**config.mk**
```make
export PLATFORM = asap7
export DESIGN_NAME = pipe_stage_reg
export DESIGN_NICKNAME = d
export VERILOG_FILES = /design/src/rtl/pipe_stage_reg.sv
export SDC_FILE = /design/constraint.sdc
export NUM_CORES = 1
export LEC_CHECK = 0
export ABC_CLOCK_PERIOD_IN_PS = 230
export CORE_ASPECT_RATIO = 0.75
export CORE_UTILIZATION = 50
export CORNER = BC
export DETAILED_ROUTE_END_ITERATION = 8
export DONT_BUFFER_PORTS = 1
export PLACE_DENSITY = 0.66
export SYNTH_ARGS = -nofsm -noshare
export SYNTH_HDL_FRONTEND = slang
export SYNTH_SLANG_ARGS = --single-unit
```
**constraint.sdc**
```tcl
# times in ps, capacitances in fF
create_clock -name clk -period 230 [get_ports clk]
set_input_delay 46 -clock clk [delete_from_list [all_inputs] [get_ports clk]]
set_output_delay 46 -clock clk [all_outputs]
set_load 2 [all_outputs]
```
**src/rtl/pipe_stage_reg.sv**
```systemverilog
// Valid/ready pipeline stage: two-entry skid buffer (SKID=1) or single register (SKID=0), 1-cycle latency.
// SKID=1 in_ready is registered (no out_ready->in_ready path); SKID=0 in_ready follows out_ready; clr flushes and counts drops.
module pipe_stage_reg #(
  parameter int DATA_W = 32,
  parameter int SKID   = 1,
  parameter int CNT_W  = 8
) (
  input  logic              clk,
  input  logic              rst_n,
  input  logic              clr,
  input  logic              in_valid,
  output logic              in_ready,
  input  logic [DATA_W-1:0] in_data,
  output logic              out_valid,
  input  logic              out_ready,
  output logic [DATA_W-1:0] out_data,
  output logic [1:0]        occupancy,
  output logic [CNT_W-1:0]  drop_cnt
);

  typedef enum logic [1:0] {
    EMPTY = 2'd0,
    ONE   = 2'd1,
    FULL  = 2'd2
  } state_t;

  logic in_xfer;
  logic out_xfer;

  assign in_xfer  = in_valid & in_ready;
  assign out_xfer = out_valid & out_ready;

  // Two spare bits so the occupancy add cannot wrap before the saturation compare.
  localparam logic [CNT_W+1:0] DROP_MAX = {2'b00, {CNT_W{1'b1}}};

  logic [CNT_W+1:0] drop_sum;

  assign drop_sum = {2'b00, drop_cnt} + {{CNT_W{1'b0}}, occupancy};

  always_ff @(posedge clk or negedge rst_n) begin
    if (!rst_n) begin
      drop_cnt <= '0;
    end else if (clr) begin
      drop_cnt <= (drop_sum > DROP_MAX) ? {CNT_W{1'b1}} : drop_sum[CNT_W-1:0];
    end
  end

  generate
    if (SKID != 0) begin : g_skid
      state_t            state_q;
      state_t            state_d;
      logic [DATA_W-1:0] main_q;
      logic [DATA_W-1:0] main_d;
      logic [DATA_W-1:0] skid_q;
      logic [DATA_W-1:0] skid_d;

      always_ff @(posedge clk or negedge rst_n) begin
        if (!rst_n) begin
          state_q <= EMPTY;
          main_q  <= '0;
          skid_q  <= '0;
        end else begin
          state_q <= state_d;
          main_q  <= main_d;
          skid_q  <= skid_d;
        end
      end

      always_comb begin
        state_d = state_q;
        main_d  = main_q;
        skid_d  = skid_q;
        if (clr) begin
          state_d = EMPTY;
          main_d  = '0;
          skid_d  = '0;
        end else begin
          case (state_q)
            EMPTY: begin
              if (in_xfer) begin
                main_d  = in_data;
                state_d = ONE;
              end
            end
            ONE: begin
              if (in_xfer && out_xfer) begin
                main_d = in_data;
              end else if (in_xfer) begin
                skid_d  = in_data;
                state_d = FULL;
              end else if (out_xfer) begin
                main_d  = '0;
                state_d = EMPTY;
              end
            end
            FULL: begin
              // in_ready is low here, so only the drain side can move.
              if (out_xfer) begin
                main_d  = skid_q;
                skid_d  = '0;
                state_d = ONE;
              end
            end
            default: begin
              state_d = EMPTY;
              main_d  = '0;
              skid_d  = '0;
            end
          endcase
        end
      end

      always_comb begin
        out_valid = (state_q != EMPTY);
        out_data  = (state_q != EMPTY) ? main_q : '0;
        in_ready  = rst_n && (state_q != FULL);
        case (state_q)
          ONE:     occupancy = 2'd1;
          FULL:    occupancy = 2'd2;
          default: occupancy = 2'd0;
        endcase
      end
    end else begin : g_reg
      logic              vld_q;
      logic [DATA_W-1:0] main_q;

      always_ff @(posedge clk or negedge rst_n) begin
        if (!rst_n) begin
          vld_q  <= 1'b0;
          main_q <= '0;
        end else if (clr) begin
          vld_q  <= 1'b0;
          main_q <= '0;
        end else if (in_xfer) begin
          vld_q  <= 1'b1;
          main_q <= in_data;
        end else if (out_xfer) begin
          vld_q  <= 1'b0;
          main_q <= '0;
        end
      end

      always_comb begin
        out_valid = vld_q;
        out_data  = vld_q ? main_q : '0;
        in_ready  = rst_n && (!vld_q || out_ready);
        occupancy = {1'b0, vld_q};
      end
    end
  endgenerate

endmodule

```
== Word level (Yosys, flattened, before mapping) ==
Index checks and enable logic that the tools add are counted.

* Add/sub/neg operators: 1
* Order comparisons: 1
* Equality and inequality tests: 11
* Mux-type cells: 20
* Bitwise operators: 2
* Reduce and logical (&&, ||, !) cells: 7

{| class="wikitable"
|+ Operator list
! kind !! count
|-
| two-way mux 32 bit || 9
|-
| one-hot mux 32 bit (3 select lines) || 2
|-
| two-way mux 2 bit || 6
|-
| inequality test 3 bit, second input constant || 4
|-
| inequality test 4 bit, second input constant || 3
|-
| AND reduction 4 bit || 3
|-
| adder 8 x 2 -> 9 bit || 1
|-
| greater-than comparator 9 x 8 -> 1 bit, second input constant || 1
|-
| two-way mux 8 bit || 1
|-
| one-hot mux 2 bit (3 select lines) || 1
|-
| inequality test 2 bit, second input constant || 2
|-
| one-hot mux 2 bit (2 select lines) || 1
|-
| bitwise AND 1 bit || 2
|-
| == test 2 x 1 -> 1 bit, second input constant || 1
|-
| == test 2 bit, second input constant || 1
|-
| logical AND 1 bit || 2
|-
| zero test 2 bit || 1
|-
| nonzero test 2 bit || 1
|}

* Bits in registers: 74
* Input port bits: 37
* Output and inout bits: 44
* Logic and storage cells: 46

== Longest topological paths before layout ==
Gate-level depths: netlist (run 1).

* Depth in word-level cells: 7
* Mapped depth: 8
* Depth with buffers taken out: 6

== Worst setup path before layout (run 1) ==
No wires, ideal clock.

* Path kind: reg2out
* Start: reg g_skid.state_q[1]
* End: out out_data[22]
* Arrival: 159.9 ps
* Required time: 184.0 ps
* Slack: 24.1 ps
* Cell stages (with the launch flop): 7
* Buffers on the path: 4
* Path through: DFFASRHQNx1 -> BUFx6f -> AND2x2 -> BUFx2 -> BUFx2 -> BUFx2 -> NOR2x1

* Word-level cells in the longest chain between the ends: 2

{| class="wikitable"
|+ Ends and longest elaborated chain
! item !! RTL line !! RTL
|-
| start, declared || 50 || <nowiki>state_t state_q;</nowiki>
|-
| start signal, assigned || 63 || <nowiki>state_q <= state_d;</nowiki>
|-
| nonzero test 2 bit || 115 || <nowiki>out_data = (state_q != EMPTY) ? main_q : '0;</nowiki>
|-
| two-way mux 32 bit || 115 ||
|-
| end, declared || 16 || <nowiki>output logic [DATA_W-1:0] out_data,</nowiki>
|}

No other way between the ends.

== Worst setup path in the final report (run 1) ==
* Start: reg g_skid.state_q[1]
* End: out out_data[18]

The elaborated chain is that of the path after synthesis.

==> flow_summary_export.csv, run 1 <==
group,metric,value,unit
outcome,status,"complete, but fails checks",
outcome,violations,"negative setup slack",
final_layout,n_antenna_cell,0,
die,fp.dieW,15.0,um
die,start_util,51.6,%
sta,tns,-0.807,ps
placed_design,gp_congestion,0.550,
die,dieHeight,11.7,um
global_routing,grt_pass1_wl,2160,um
route,vias_per_cell,7.29,
sta,fin_skew,2.95,ps
logic_synthesis,ys_seq_area_share,44.4,%
job,maxCapViolCount,0,
sta,finalCritPeriodShare,100,%
die,rows,35,
final_layout,fin_cells,615,
logic_synthesis,netlist-cell-type-count,28,
final_layout,drive_gt1_share,17.2,%
route,wl_m2,510,um
sta,layout_min_cycle_time,230,ps
sta,final_hold_viol_count,0,
placed_design,dp_hpwl,864,um
die,io-pin-count,81,
worst_setup_path,crit_fanout,36,
worst_setup_path,critPathMaxStageDelay,51,ps
route,wl,1360,um
worst_setup_path,critical_path_class,"flop to primary output",
final_layout,syn2layout_area_growth,12.6,%
global_routing,grt_overflow_total,0,
logic_synthesis,postSynthAreaPerCell,0.143,sq um
route,drt_iter0_markers,93,
clock_tree,cts.htree.levels,3,
global_routing,grt_use_total,9.55,%
clock_tree,cts_root_buf,"BUFx4",
clock_tree,clock-sinks,74,
power,powerDensity,13900,nW/um^2
sta,finalSetupViolations,3,
logic_synthesis,synthFlopType,"DFFASRHQNx1",
route,postRouteAntennaNets,0,
clock_tree,clkTransAtPathRegs,17,ps
route,m3_length,630,um
worst_setup_path,crit_path_top_delay_cell,"DFFASRHQNx1",
hold_path,holdCritPathClass,"primary input to flop",
power,p_leak,29.5,nW
worst_setup_path,cp.required,184,ps
sta,finalWorstSetupSlack,-0.428,ps
worst_setup_path,worstSetupStartpointType,"flop",
worst_setup_path,crit_chain,"AND2x2 -> BUFx6f -> NOR2x1",
sta,relSlewSlack,48.2,%
power,peakVddDrop,4590,uV
global_routing,grt_max_degree,75,
sta,rsz0062_at_grt,"no",
clock_tree,clk_latency,47,ps
clock_tree,cts_tree,"built",
route,dr_total_vias,4485,
logic_synthesis,ys_async_sr_fraction,100,%
die,core-area,122,sq um
worst_setup_path,crit_arrival,184,ps
logic_synthesis,yosysWarnings,1,
placed_design,dp.cells,561,
sta,drv_slew,0,
route,drc,0,
route,dr_wl_m4,158,um
clock_tree,cts_made_buffers,9,
route,wire_per_inst,2.21,um
logic_synthesis,ys_ff_latch,74,
final_layout,nNetsFinal,578,
logic_synthesis,netlist_instances,441,
sta,tightest_slew,166,ps
die,dieArea,176,sq um
logic_synthesis,syn_area,63.2,sq um
global_routing,grt_pass1_vias,4099,
sta,fmax,4340,MHz
worst_setup_path,crit_path_end_kind,"primary output",
clock_tree,clk_path_buf_depth,2,
placed_design,io_buffers,0,
route,first_pass_iters,4,
-- kinds of logic (layout without fill, tap and decap cells) --
kind of cell	after synthesis	in the layout	share of synthesized area, %
other	1	74	0.0692
AND/OR/NAND/NOR	134	134	18.8
buffers and inverters	86	117	9.29
flip-flops	74	74	44.4
AO/OA/AOI/OAI	144	144	27.0
XOR/XNOR	2	2	0.507
-- stage by stage --
step	hold WS [ps]	cell area [sq um]	total power, W	worst slack (ps)	util [%]
after floorplan	29.1	66.4	0.000616	24.1	-
after global placement	32.0	66.4	0.000620	34.2	54.2
after detailed placement	30.6	66.4	0.000623	32.6	54.2
after CTS	0.571	70.9	0.000989	4.67	57.9
after global routing	3.01	71.2	0.00102	1.51	58.2
final	6.36	71.2	0.000987	-0.428	58.2
-- routing by layer --
metal  vias up  track usage [%]  share of wire (%)
M7           -                0                  0
M6           0                0                  0
M5           0             3.01                4.3
M4          57             3.67                 12
M3         303             18.0                 46
M2        2498             22.4                 38
M1        1627                -                  -
-- power breakdown --
group          internal, W  total (W)  leakage (nW)  switching, W
clock network     0.000175   0.000345          1.37      0.000170
logic             0.000101   0.000252          20.5      0.000151
registers         0.000353   0.000390          7.65     0.0000375
total             0.000629   0.000987          29.5      0.000358
-- worst paths after layout --
check | startpoint | endpoint | slack [ps] | depth (start not counted)
max | g_skid.state_q[1]$_DFFE_PN0P_ | out_data[18] | -0.4 | 3
min | in_data[23] | g_skid.skid_q[23]$_DFFE_PN0P_ | 6 | 2
max reg2reg | g_skid.state_q[0]$_DFFE_PN0P_ | g_skid.main_q[9]$_DFFE_PN0P_ | 19 | 8
min reg2reg | g_skid.main_q[10]$_DFFE_PN0P_ | g_skid.main_q[10]$_DFFE_PN0P_ | 40 | 1
max in group asynchronous | rst_n | g_skid.skid_q[9]$_DFFE_PN0P_ | 162 | 2
min in group asynchronous | rst_n | g_skid.main_q[27]$_DFFE_PN0P_ | 11 | 2
-- critical path: cells and delay by family (launching register included) --
family | cells | cell delay, ps
flip-flops | 1 | 51
AND/OR/NAND/NOR | 2 | 46
buffers and inverters | 1 | 18
-- state kept, by name, indices dropped and copies added, names as in the netlist --
signal,cells
g_skid.main_q,32
g_skid.skid_q,32
drop_cnt,8
g_skid.state_q,2
-- synthesized netlist by cell type (2+ instances only) --
cell type    number  area [sq um]
BUFx6f            4         0.583
OR2x2             5         0.437
OA21x2            6         0.612
OAI22x1          32          4.67
OR4x1             4         0.408
AND2x2            5         0.437
AO21x1           37          3.24
AND3x1           39          3.41
NOR2x1           69          6.04
DFFASRHQNx1      74          28.1
INVx1            46          2.01
INVx2             2         0.117
BUFx12f           3         0.787
BUFx2            23          1.68
XNOR2x2           2         0.321
AOI21x1          32          3.73
BUFx3             8         0.700
AO22x1           33          4.33
NAND2x1           7         0.612
OR3x1             2         0.175
-- final cells by class --
type	count	area, sq um
flip-flops and latches	74	28.1
well taps	70	2.04
multi-input cells	280	29.3
repair buffers	54	4.71
inverters	48	2.13
tie cells	74	3.24
clock inverters	1	0.0875
fillers	676	51.2
clock buffers	14	1.65
-- cell usage in the layout, fill, tap and decap left out, types with 2 or more instances in the layout --
master | netlist | layout
AO22x1 | 33 | 33
NOR2x1 | 69 | 68
DFFASRHQNx1 | 74 | 74
AND3x1 | 39 | 39
BUFx6f | 4 | 6
TIEHIx1 | 1 | 74
BUFx3 | 8 | 13
OAI22x1 | 32 | 32
INVx1 | 46 | 46
INVx2 | 2 | 2
OR3x1 | 2 | 2
AND2x2 | 5 | 5
AOI21x1 | 32 | 32
NAND2x1 | 7 | 7
OR4x1 | 4 | 4
OA21x2 | 6 | 6
BUFx2 | 23 | 35
XNOR2x2 | 2 | 2
AO21x1 | 37 | 37
BUFx4 | 0 | 9
BUFx8 | 0 | 3
OR2x2 | 5 | 5
-- what timing repair did --
item	4_1_cts	5_1_grt
setup buffers	5	0
hold buffers	31	3
hold endpoints to repair	104	4
setup endpoints to repair	31	16
cloned	0	0
No activity file was read; power rests on OpenSTA's default activity.
==> run 2: changes to the inputs <==
--- a/config.mk
+++ b/config.mk
@@ -6,7 +6,6 @@
 export NUM_CORES = 1
 export LEC_CHECK = 0
 export ABC_CLOCK_PERIOD_IN_PS = 230
-export CORE_ASPECT_RATIO = 0.75
 export CORE_UTILIZATION = 50
 export CORNER = BC
 export DETAILED_ROUTE_END_ITERATION = 8
==> flow_summary_export.csv, run 2 (synthesis results as in run 1) <==
group,metric,value,unit
worst_setup_path,critical_path_class,"flop to primary output",
final_layout,syn2layout_area_growth,12.6,%
die,dieHeight,13.2,um
sta,tightest_slew,105,ps
sta,relSlewSlack,67.1,%
die,io-pin-count,81,
worst_setup_path,cp.required,184,ps
power,p_leak,28.9,nW
hold_path,holdCritPathClass,"primary input to flop",
placed_design,dpl_cell_area,66.7,sq um
final_layout,final_cell_mix,"DFFASRHQNx1, TIEHIx1, NOR2x1",
route,wire_per_inst,2.13,um
worst_setup_path,worstSetupStartpointType,"flop",
sta,layout_min_cycle_time,220,ps
power,p_clk_share,35.2,%
die,dieArea,175,sq um
global_routing,grt_pass1_wl,2130,um
route,drt_iter0_markers,95,
power,peakVddDrop,6110,uV
power,p_int,0.000633,W
global_routing,grt_pass1_vias,4216,
final_layout,nNetsFinal,574,
sta,finalCritPeriodShare,95.6,%
global_routing,grt_overflow_total,0,
route,wl,1330,um
worst_setup_path,crit_path_end_kind,"primary output",
power,p_seq_share,39.6,%
route,drc,0,
placed_design,dp.cells,574,
route,wl_m2,496,um
clock_tree,cts_tree,"built",
power,combPwrFrac,25.3,%
route,dr_total_vias,4439,
placed_design,dp_hpwl,835,um
final_layout,largest_registers,"g_skid.main_q (32), g_skid.skid_q (32), drop_cnt (8)",
sta,final_hold_viol_count,0,
sta,rsz0062_at_grt,"no",
sta,fin_skew,3.02,ps
route,first_pass_iters,3,
clock_tree,clock-sinks,74,
global_routing,grt_max_degree,75,
final_layout,fin_area,71.2,sq um
clock_tree,cts.htree.levels,3,
route,m3_length,641,um
route,vias_per_cell,7.11,
final_layout,final_util,57.5,%
final_layout,fin_cells,624,
route,postRouteAntennaNets,0,
clock_tree,cts_root_buf,"BUFx4",
power,switching_share,35.8,%
worst_setup_path,crit_chain,"INVx2 -> NAND2x1 -> INVx1 -> BUFx4f",
sta,finalSetupViolations,0,
sta,fmax,4550,MHz
worst_setup_path,critPathMaxStageDelay,51,ps
route,dr_wl_m4,125,um
clock_tree,clkTransAtPathRegs,16,ps
job,maxCapViolCount,0,
worst_setup_path,crit_fanout,34,
global_routing,grt_use_total,9.46,%
outcome,status,"complete, no violations",
placed_design,gp_congestion,0.506,
sta,tns,0,ps
worst_setup_path,crit_path_top_delay_cell,"DFFASRHQNx1",
placed_design,io_buffers,0,
worst_setup_path,crit_arrival,174,ps
clock_tree,clk_path_buf_depth,2,
clock_tree,clk_latency,47,ps
final_layout,drive_gt1_share,16.6,%
clock_tree,cts_made_buffers,9,
final_layout,fill_cells,673,
die,rows,41,
die,core-area,124,sq um
final_layout,n_antenna_cell,0,
die,fp.dieW,13.2,um
power,powerDensity,13800,nW/um^2
sta,drv_slew,0,
die,start_util,51.1,%
power,p_switching,0.000352,W
-- run 2: changes by cell type in the layout (fill, tap and decap cells not counted), sizes merged --
cell | previous run | this run
BUF | 68 | 65
-- run 2: worst paths after layout --
kind | end | slack [ps] | depth (start not counted) | start
worst max-delay path | occupancy[1] | 10 | 4 | g_skid.state_q[1]$_DFFE_PN0P_
worst min-delay path | g_skid.skid_q[31]$_DFFE_PN0P_ | 6 | 2 | clr
worst max register to register | g_skid.main_q[31]$_DFFE_PN0P_ | 22 | 7 | g_skid.state_q[0]$_DFFE_PN0P_
worst min register to register | g_skid.main_q[12]$_DFFE_PN0P_ | 40 | 1 | g_skid.main_q[12]$_DFFE_PN0P_
max in group asynchronous | g_skid.skid_q[12]$_DFFE_PN0P_ | 190 | 1 | rst_n
min in group asynchronous | g_skid.skid_q[27]$_DFFE_PN0P_ | 8 | 1 | rst_n
-- run 2: per-stage QoR --
stage	total power [W]	setup slack [ps]	hold WS (ps)
after global routing	0.00102	0.902	3.02
after global placement	0.000619	28.6	34.1
after detailed placement	0.000621	25.7	36.1
after CTS	0.000990	6.41	5.09
final	0.000985	10.1	6.34
after floorplan	0.000616	24.1	29.1
-- run 2: worst max-delay path: cells and delay by family (launching register included) --
kind	cells	cell delay, ps
flip-flops	1	51
AND/OR/NAND/NOR	1	20
buffers and inverters	3	50
-- run 2: area by class of cell --
| class | count | area [sq um] | share of cell area (%) |
|---|---|---|---|
| clock buffer | 15 | 1.72 | 2.42 |
| clock inverter | 1 | 0.0729 | 0.102 |
| inverter | 48 | 2.13 | 2.99 |
| multi-input combinational | 280 | 29.3 | 41.2 |
| sequential | 74 | 28.1 | 39.4 |
| tap | 82 | 2.39 | 3.36 |
| tie | 74 | 3.24 | 4.55 |
| timing repair buffer | 50 | 4.26 | 5.98 |
-- run 2: layer usage --
| metal | share of wire, % | up-vias | track usage [%] |
|---|---|---|---|
| M7 | 0 | - | 0 |
| M5 | 5.1 | 0 | 3.82 |
| M6 | 0 | 0 | 0 |
| M4 | 9.4 | 63 | 2.99 |
| M1 | - | 1620 | - |
| M2 | 37 | 2458 | 21.2 |
| M3 | 48 | 298 | 18.6 |
-- run 2: power groups by stage --
stage	logic [W]	registers (W)	clock network (W)
6_report	0.000249	0.000390	0.000347
5_1_grt	0.000262	0.000393	0.000364
4_1_cts	0.000250	0.000390	0.000350
3_5_place_dp	0.000221	0.000400	0
3_3_place_gp	0.000219	0.000400	0
2_1_floorplan	0.000222	0.000394	0
-- run 2: what timing repair did --
action                                  4_1_cts  5_1_grt
setup buffers                                 1        0
endpoints found under the setup margin       29        1
pin swaps                                     0        0
hold buffers                                 33        0
gates cloned                                  0        0
endpoints found under the hold margin       106        0
==> run 3: changes to the inputs <==
--- a/config.mk
+++ b/config.mk
@@ -11,6 +11,7 @@
 export DETAILED_ROUTE_END_ITERATION = 8
 export DONT_BUFFER_PORTS = 1
 export PLACE_DENSITY = 0.66
+export RECOVER_POWER = 25
 export SYNTH_ARGS = -nofsm -noshare
 export SYNTH_HDL_FRONTEND = slang
 export SYNTH_SLANG_ARGS = --single-unit
==> flow_summary_export.csv, run 3 (synthesis results as in run 1) <==
group,metric,value,unit
outcome,status,"complete, no violations",
power,p_leak,28.8,nW
final_layout,nNetsFinal,574,
worst_setup_path,worstSetupStartpointType,"flop",
worst_setup_path,rr_startpoint,"g_skid.state_q[0]$_DFFE_PN0P_",
worst_setup_path,reg2reg_depth,7,
global_routing,grt_overflow_total,0,
power,p_switching,0.000353,W
sta,tns,0,ps
sta,relSlewSlack,20.1,%
power,p_seq_share,39.6,%
sta,finalCritPeriodShare,95.6,%
worst_setup_path,crit_fanout,34,
power,powerDensity,13900,nW/um^2
sta,layout_min_cycle_time,220,ps
job,maxCapViolCount,0,
final_layout,syn2layout_area_growth,12.4,%
route,first_pass_iters,3,
clock_tree,clock-sinks,74,
sta,fmax,4550,MHz
power,combPwrFrac,25.2,%
final_layout,final_util,57.5,%
global_routing,grt_pass1_vias,4216,
route,wire_per_inst,2.13,um
placed_design,io_buffers,0,
worst_setup_path,r2r-end,"g_skid.main_q[31]$_DFFE_PN0P_",
route,wl_m2,496,um
die,io-pin-count,81,
clock_tree,cts_root_buf,"BUFx4",
die,fp.dieW,13.2,um
die,rows,41,
clock_tree,cts_made_buffers,9,
final_layout,fin_cells,624,
worst_setup_path,crit_path_end_kind,"primary output",
route,drt_iter0_markers,95,
sta,final_hold_viol_count,0,
sta,rsz0062_at_grt,"no",
global_routing,grt_pass1_wl,2130,um
final_layout,largest_registers,"g_skid.main_q (32), g_skid.skid_q (32), drop_cnt (8)",
die,dieArea,175,sq um
final_layout,n_antenna_cell,0,
die,start_util,51.1,%
worst_setup_path,cp.required,184,ps
power,p_int,0.000632,W
worst_setup_path,crit_end,"occupancy[1]",
route,drc,0,
sta,drv_slew,0,
final_layout,drive_gt1_share,16.6,%
route,dr_wl_m4,125,um
placed_design,dpl_cell_area,66.7,sq um
sta,fin_skew,3.00,ps
final_layout,final_cell_mix,"DFFASRHQNx1, TIEHIx1, NOR2x1",
placed_design,gp_congestion,0.506,
power,peakVddDrop,6110,uV
final_layout,fin_area,71.1,sq um
placed_design,dp.cells,574,
clock_tree,cts.htree.levels,3,
die,core-area,124,sq um
sta,tightest_slew,256,ps
route,vias_per_cell,7.11,
route,postRouteAntennaNets,0,
clock_tree,clk_latency,47,ps
power,p_clk_share,35.2,%
worst_setup_path,rrSetupSlack,22,ps
worst_setup_path,crit_arrival,174,ps
route,m3_length,641,um
route,wl,1330,um
placed_design,dp_hpwl,835,um
worst_setup_path,setup.worst_path.start,"g_skid.state_q[1]$_DFFE_PN0P_",
clock_tree,clkTransAtPathRegs,16,ps
global_routing,grt_use_total,9.46,%
global_routing,grt_max_degree,75,
sta,finalSetupViolations,0,
worst_setup_path,critical_path_class,"flop to primary output",
route,dr_total_vias,4438,
power,switching_share,35.8,%
clock_tree,cts_tree,"built",
clock_tree,clk_path_buf_depth,2,
die,dieHeight,13.2,um
hold_path,holdCritPathClass,"primary input to flop",
[run 3: changes by cell type in the layout (fill, tap and decap cells not counted)]
cell   before  now
BUFx2      35   36
BUFx8       3    2
[run 3: area by class of cell]
type                            instances  area (sq um)
Clock buffer                           15          1.72
Clock inverter                          1        0.0729
Fill cell                             672          52.6
Inverter                               48          2.13
Multi-Input combinational cell        280          29.3
Sequential cell                        74          28.1
Tap cell                               82          2.39
Tie cell                               74          3.24
Timing Repair Buffer                   50          4.16
[run 3: worst min-delay path by stage]
stage / startpoint / end / slack (ps) / depth (start not counted)
after floorplan: rst_n / drop_cnt[0]$_DFFE_PN0P_ / 29 / 0
after global placement: rst_n / g_skid.skid_q[27]$_DFFE_PN0P_ / 34 / 0
after detailed placement: rst_n / g_skid.skid_q[29]$_DFFE_PN0P_ / 36 / 0
after CTS: in_data[14] / g_skid.skid_q[14]$_DFFE_PN0P_ / 5 / 2
after global routing: in_data[14] / g_skid.skid_q[14]$_DFFE_PN0P_ / 3 / 2
final: clr / g_skid.skid_q[31]$_DFFE_PN0P_ / 6 / 2
[run 3: layer usage]
layer / track usage (%) / part of all wire [%] / vias to the layer above
M7: 0 / 0 / -
M6: 0 / 0 / 0
M5: 3.82 / 5.1 / 0
M4: 2.99 / 9.4 / 63
M3: 18.6 / 48 / 294
M2: 21.2 / 37 / 2461
M1: - / - / 1620
[run 3: power groups by stage]
stage	sequential, W	clock (W)	combinational (W)
final	0.000390	0.000347	0.000248
after global routing	0.000393	0.000364	0.000262
after CTS	0.000390	0.000350	0.000250
after detailed placement	0.000400	0	0.000221
after global placement	0.000400	0	0.000219
after floorplan	0.000394	0	0.000222
[run 3: stage by stage]
stage	power, W	hold slack [ps]	setup slack, ps
finish	0.000985	6.38	10.2
global route	0.00102	3.02	0.902
CTS	0.000990	5.09	6.41
detailed placement	0.000621	36.1	25.7
global placement	0.000619	34.1	28.6
floorplan	0.000616	29.1	24.1
[run 3: critical path: stages (launching register included)]
cell         delay, ps
DFFASRHQNx1         51
INVx2               14
NAND2x1             20
INVx1               10
BUFx4f              25
[run 3: timing repair]
| action | in CTS | in global routing |
|---|---|---|
| pin swaps | 0 | 0 |
| setup buffers | 1 | 0 |
| cloned | 0 | 0 |
| endpoints found under the setup margin | 29 | 1 |
| endpoints found under the hold margin | 106 | 0 |
| hold buffers | 33 | 0 |
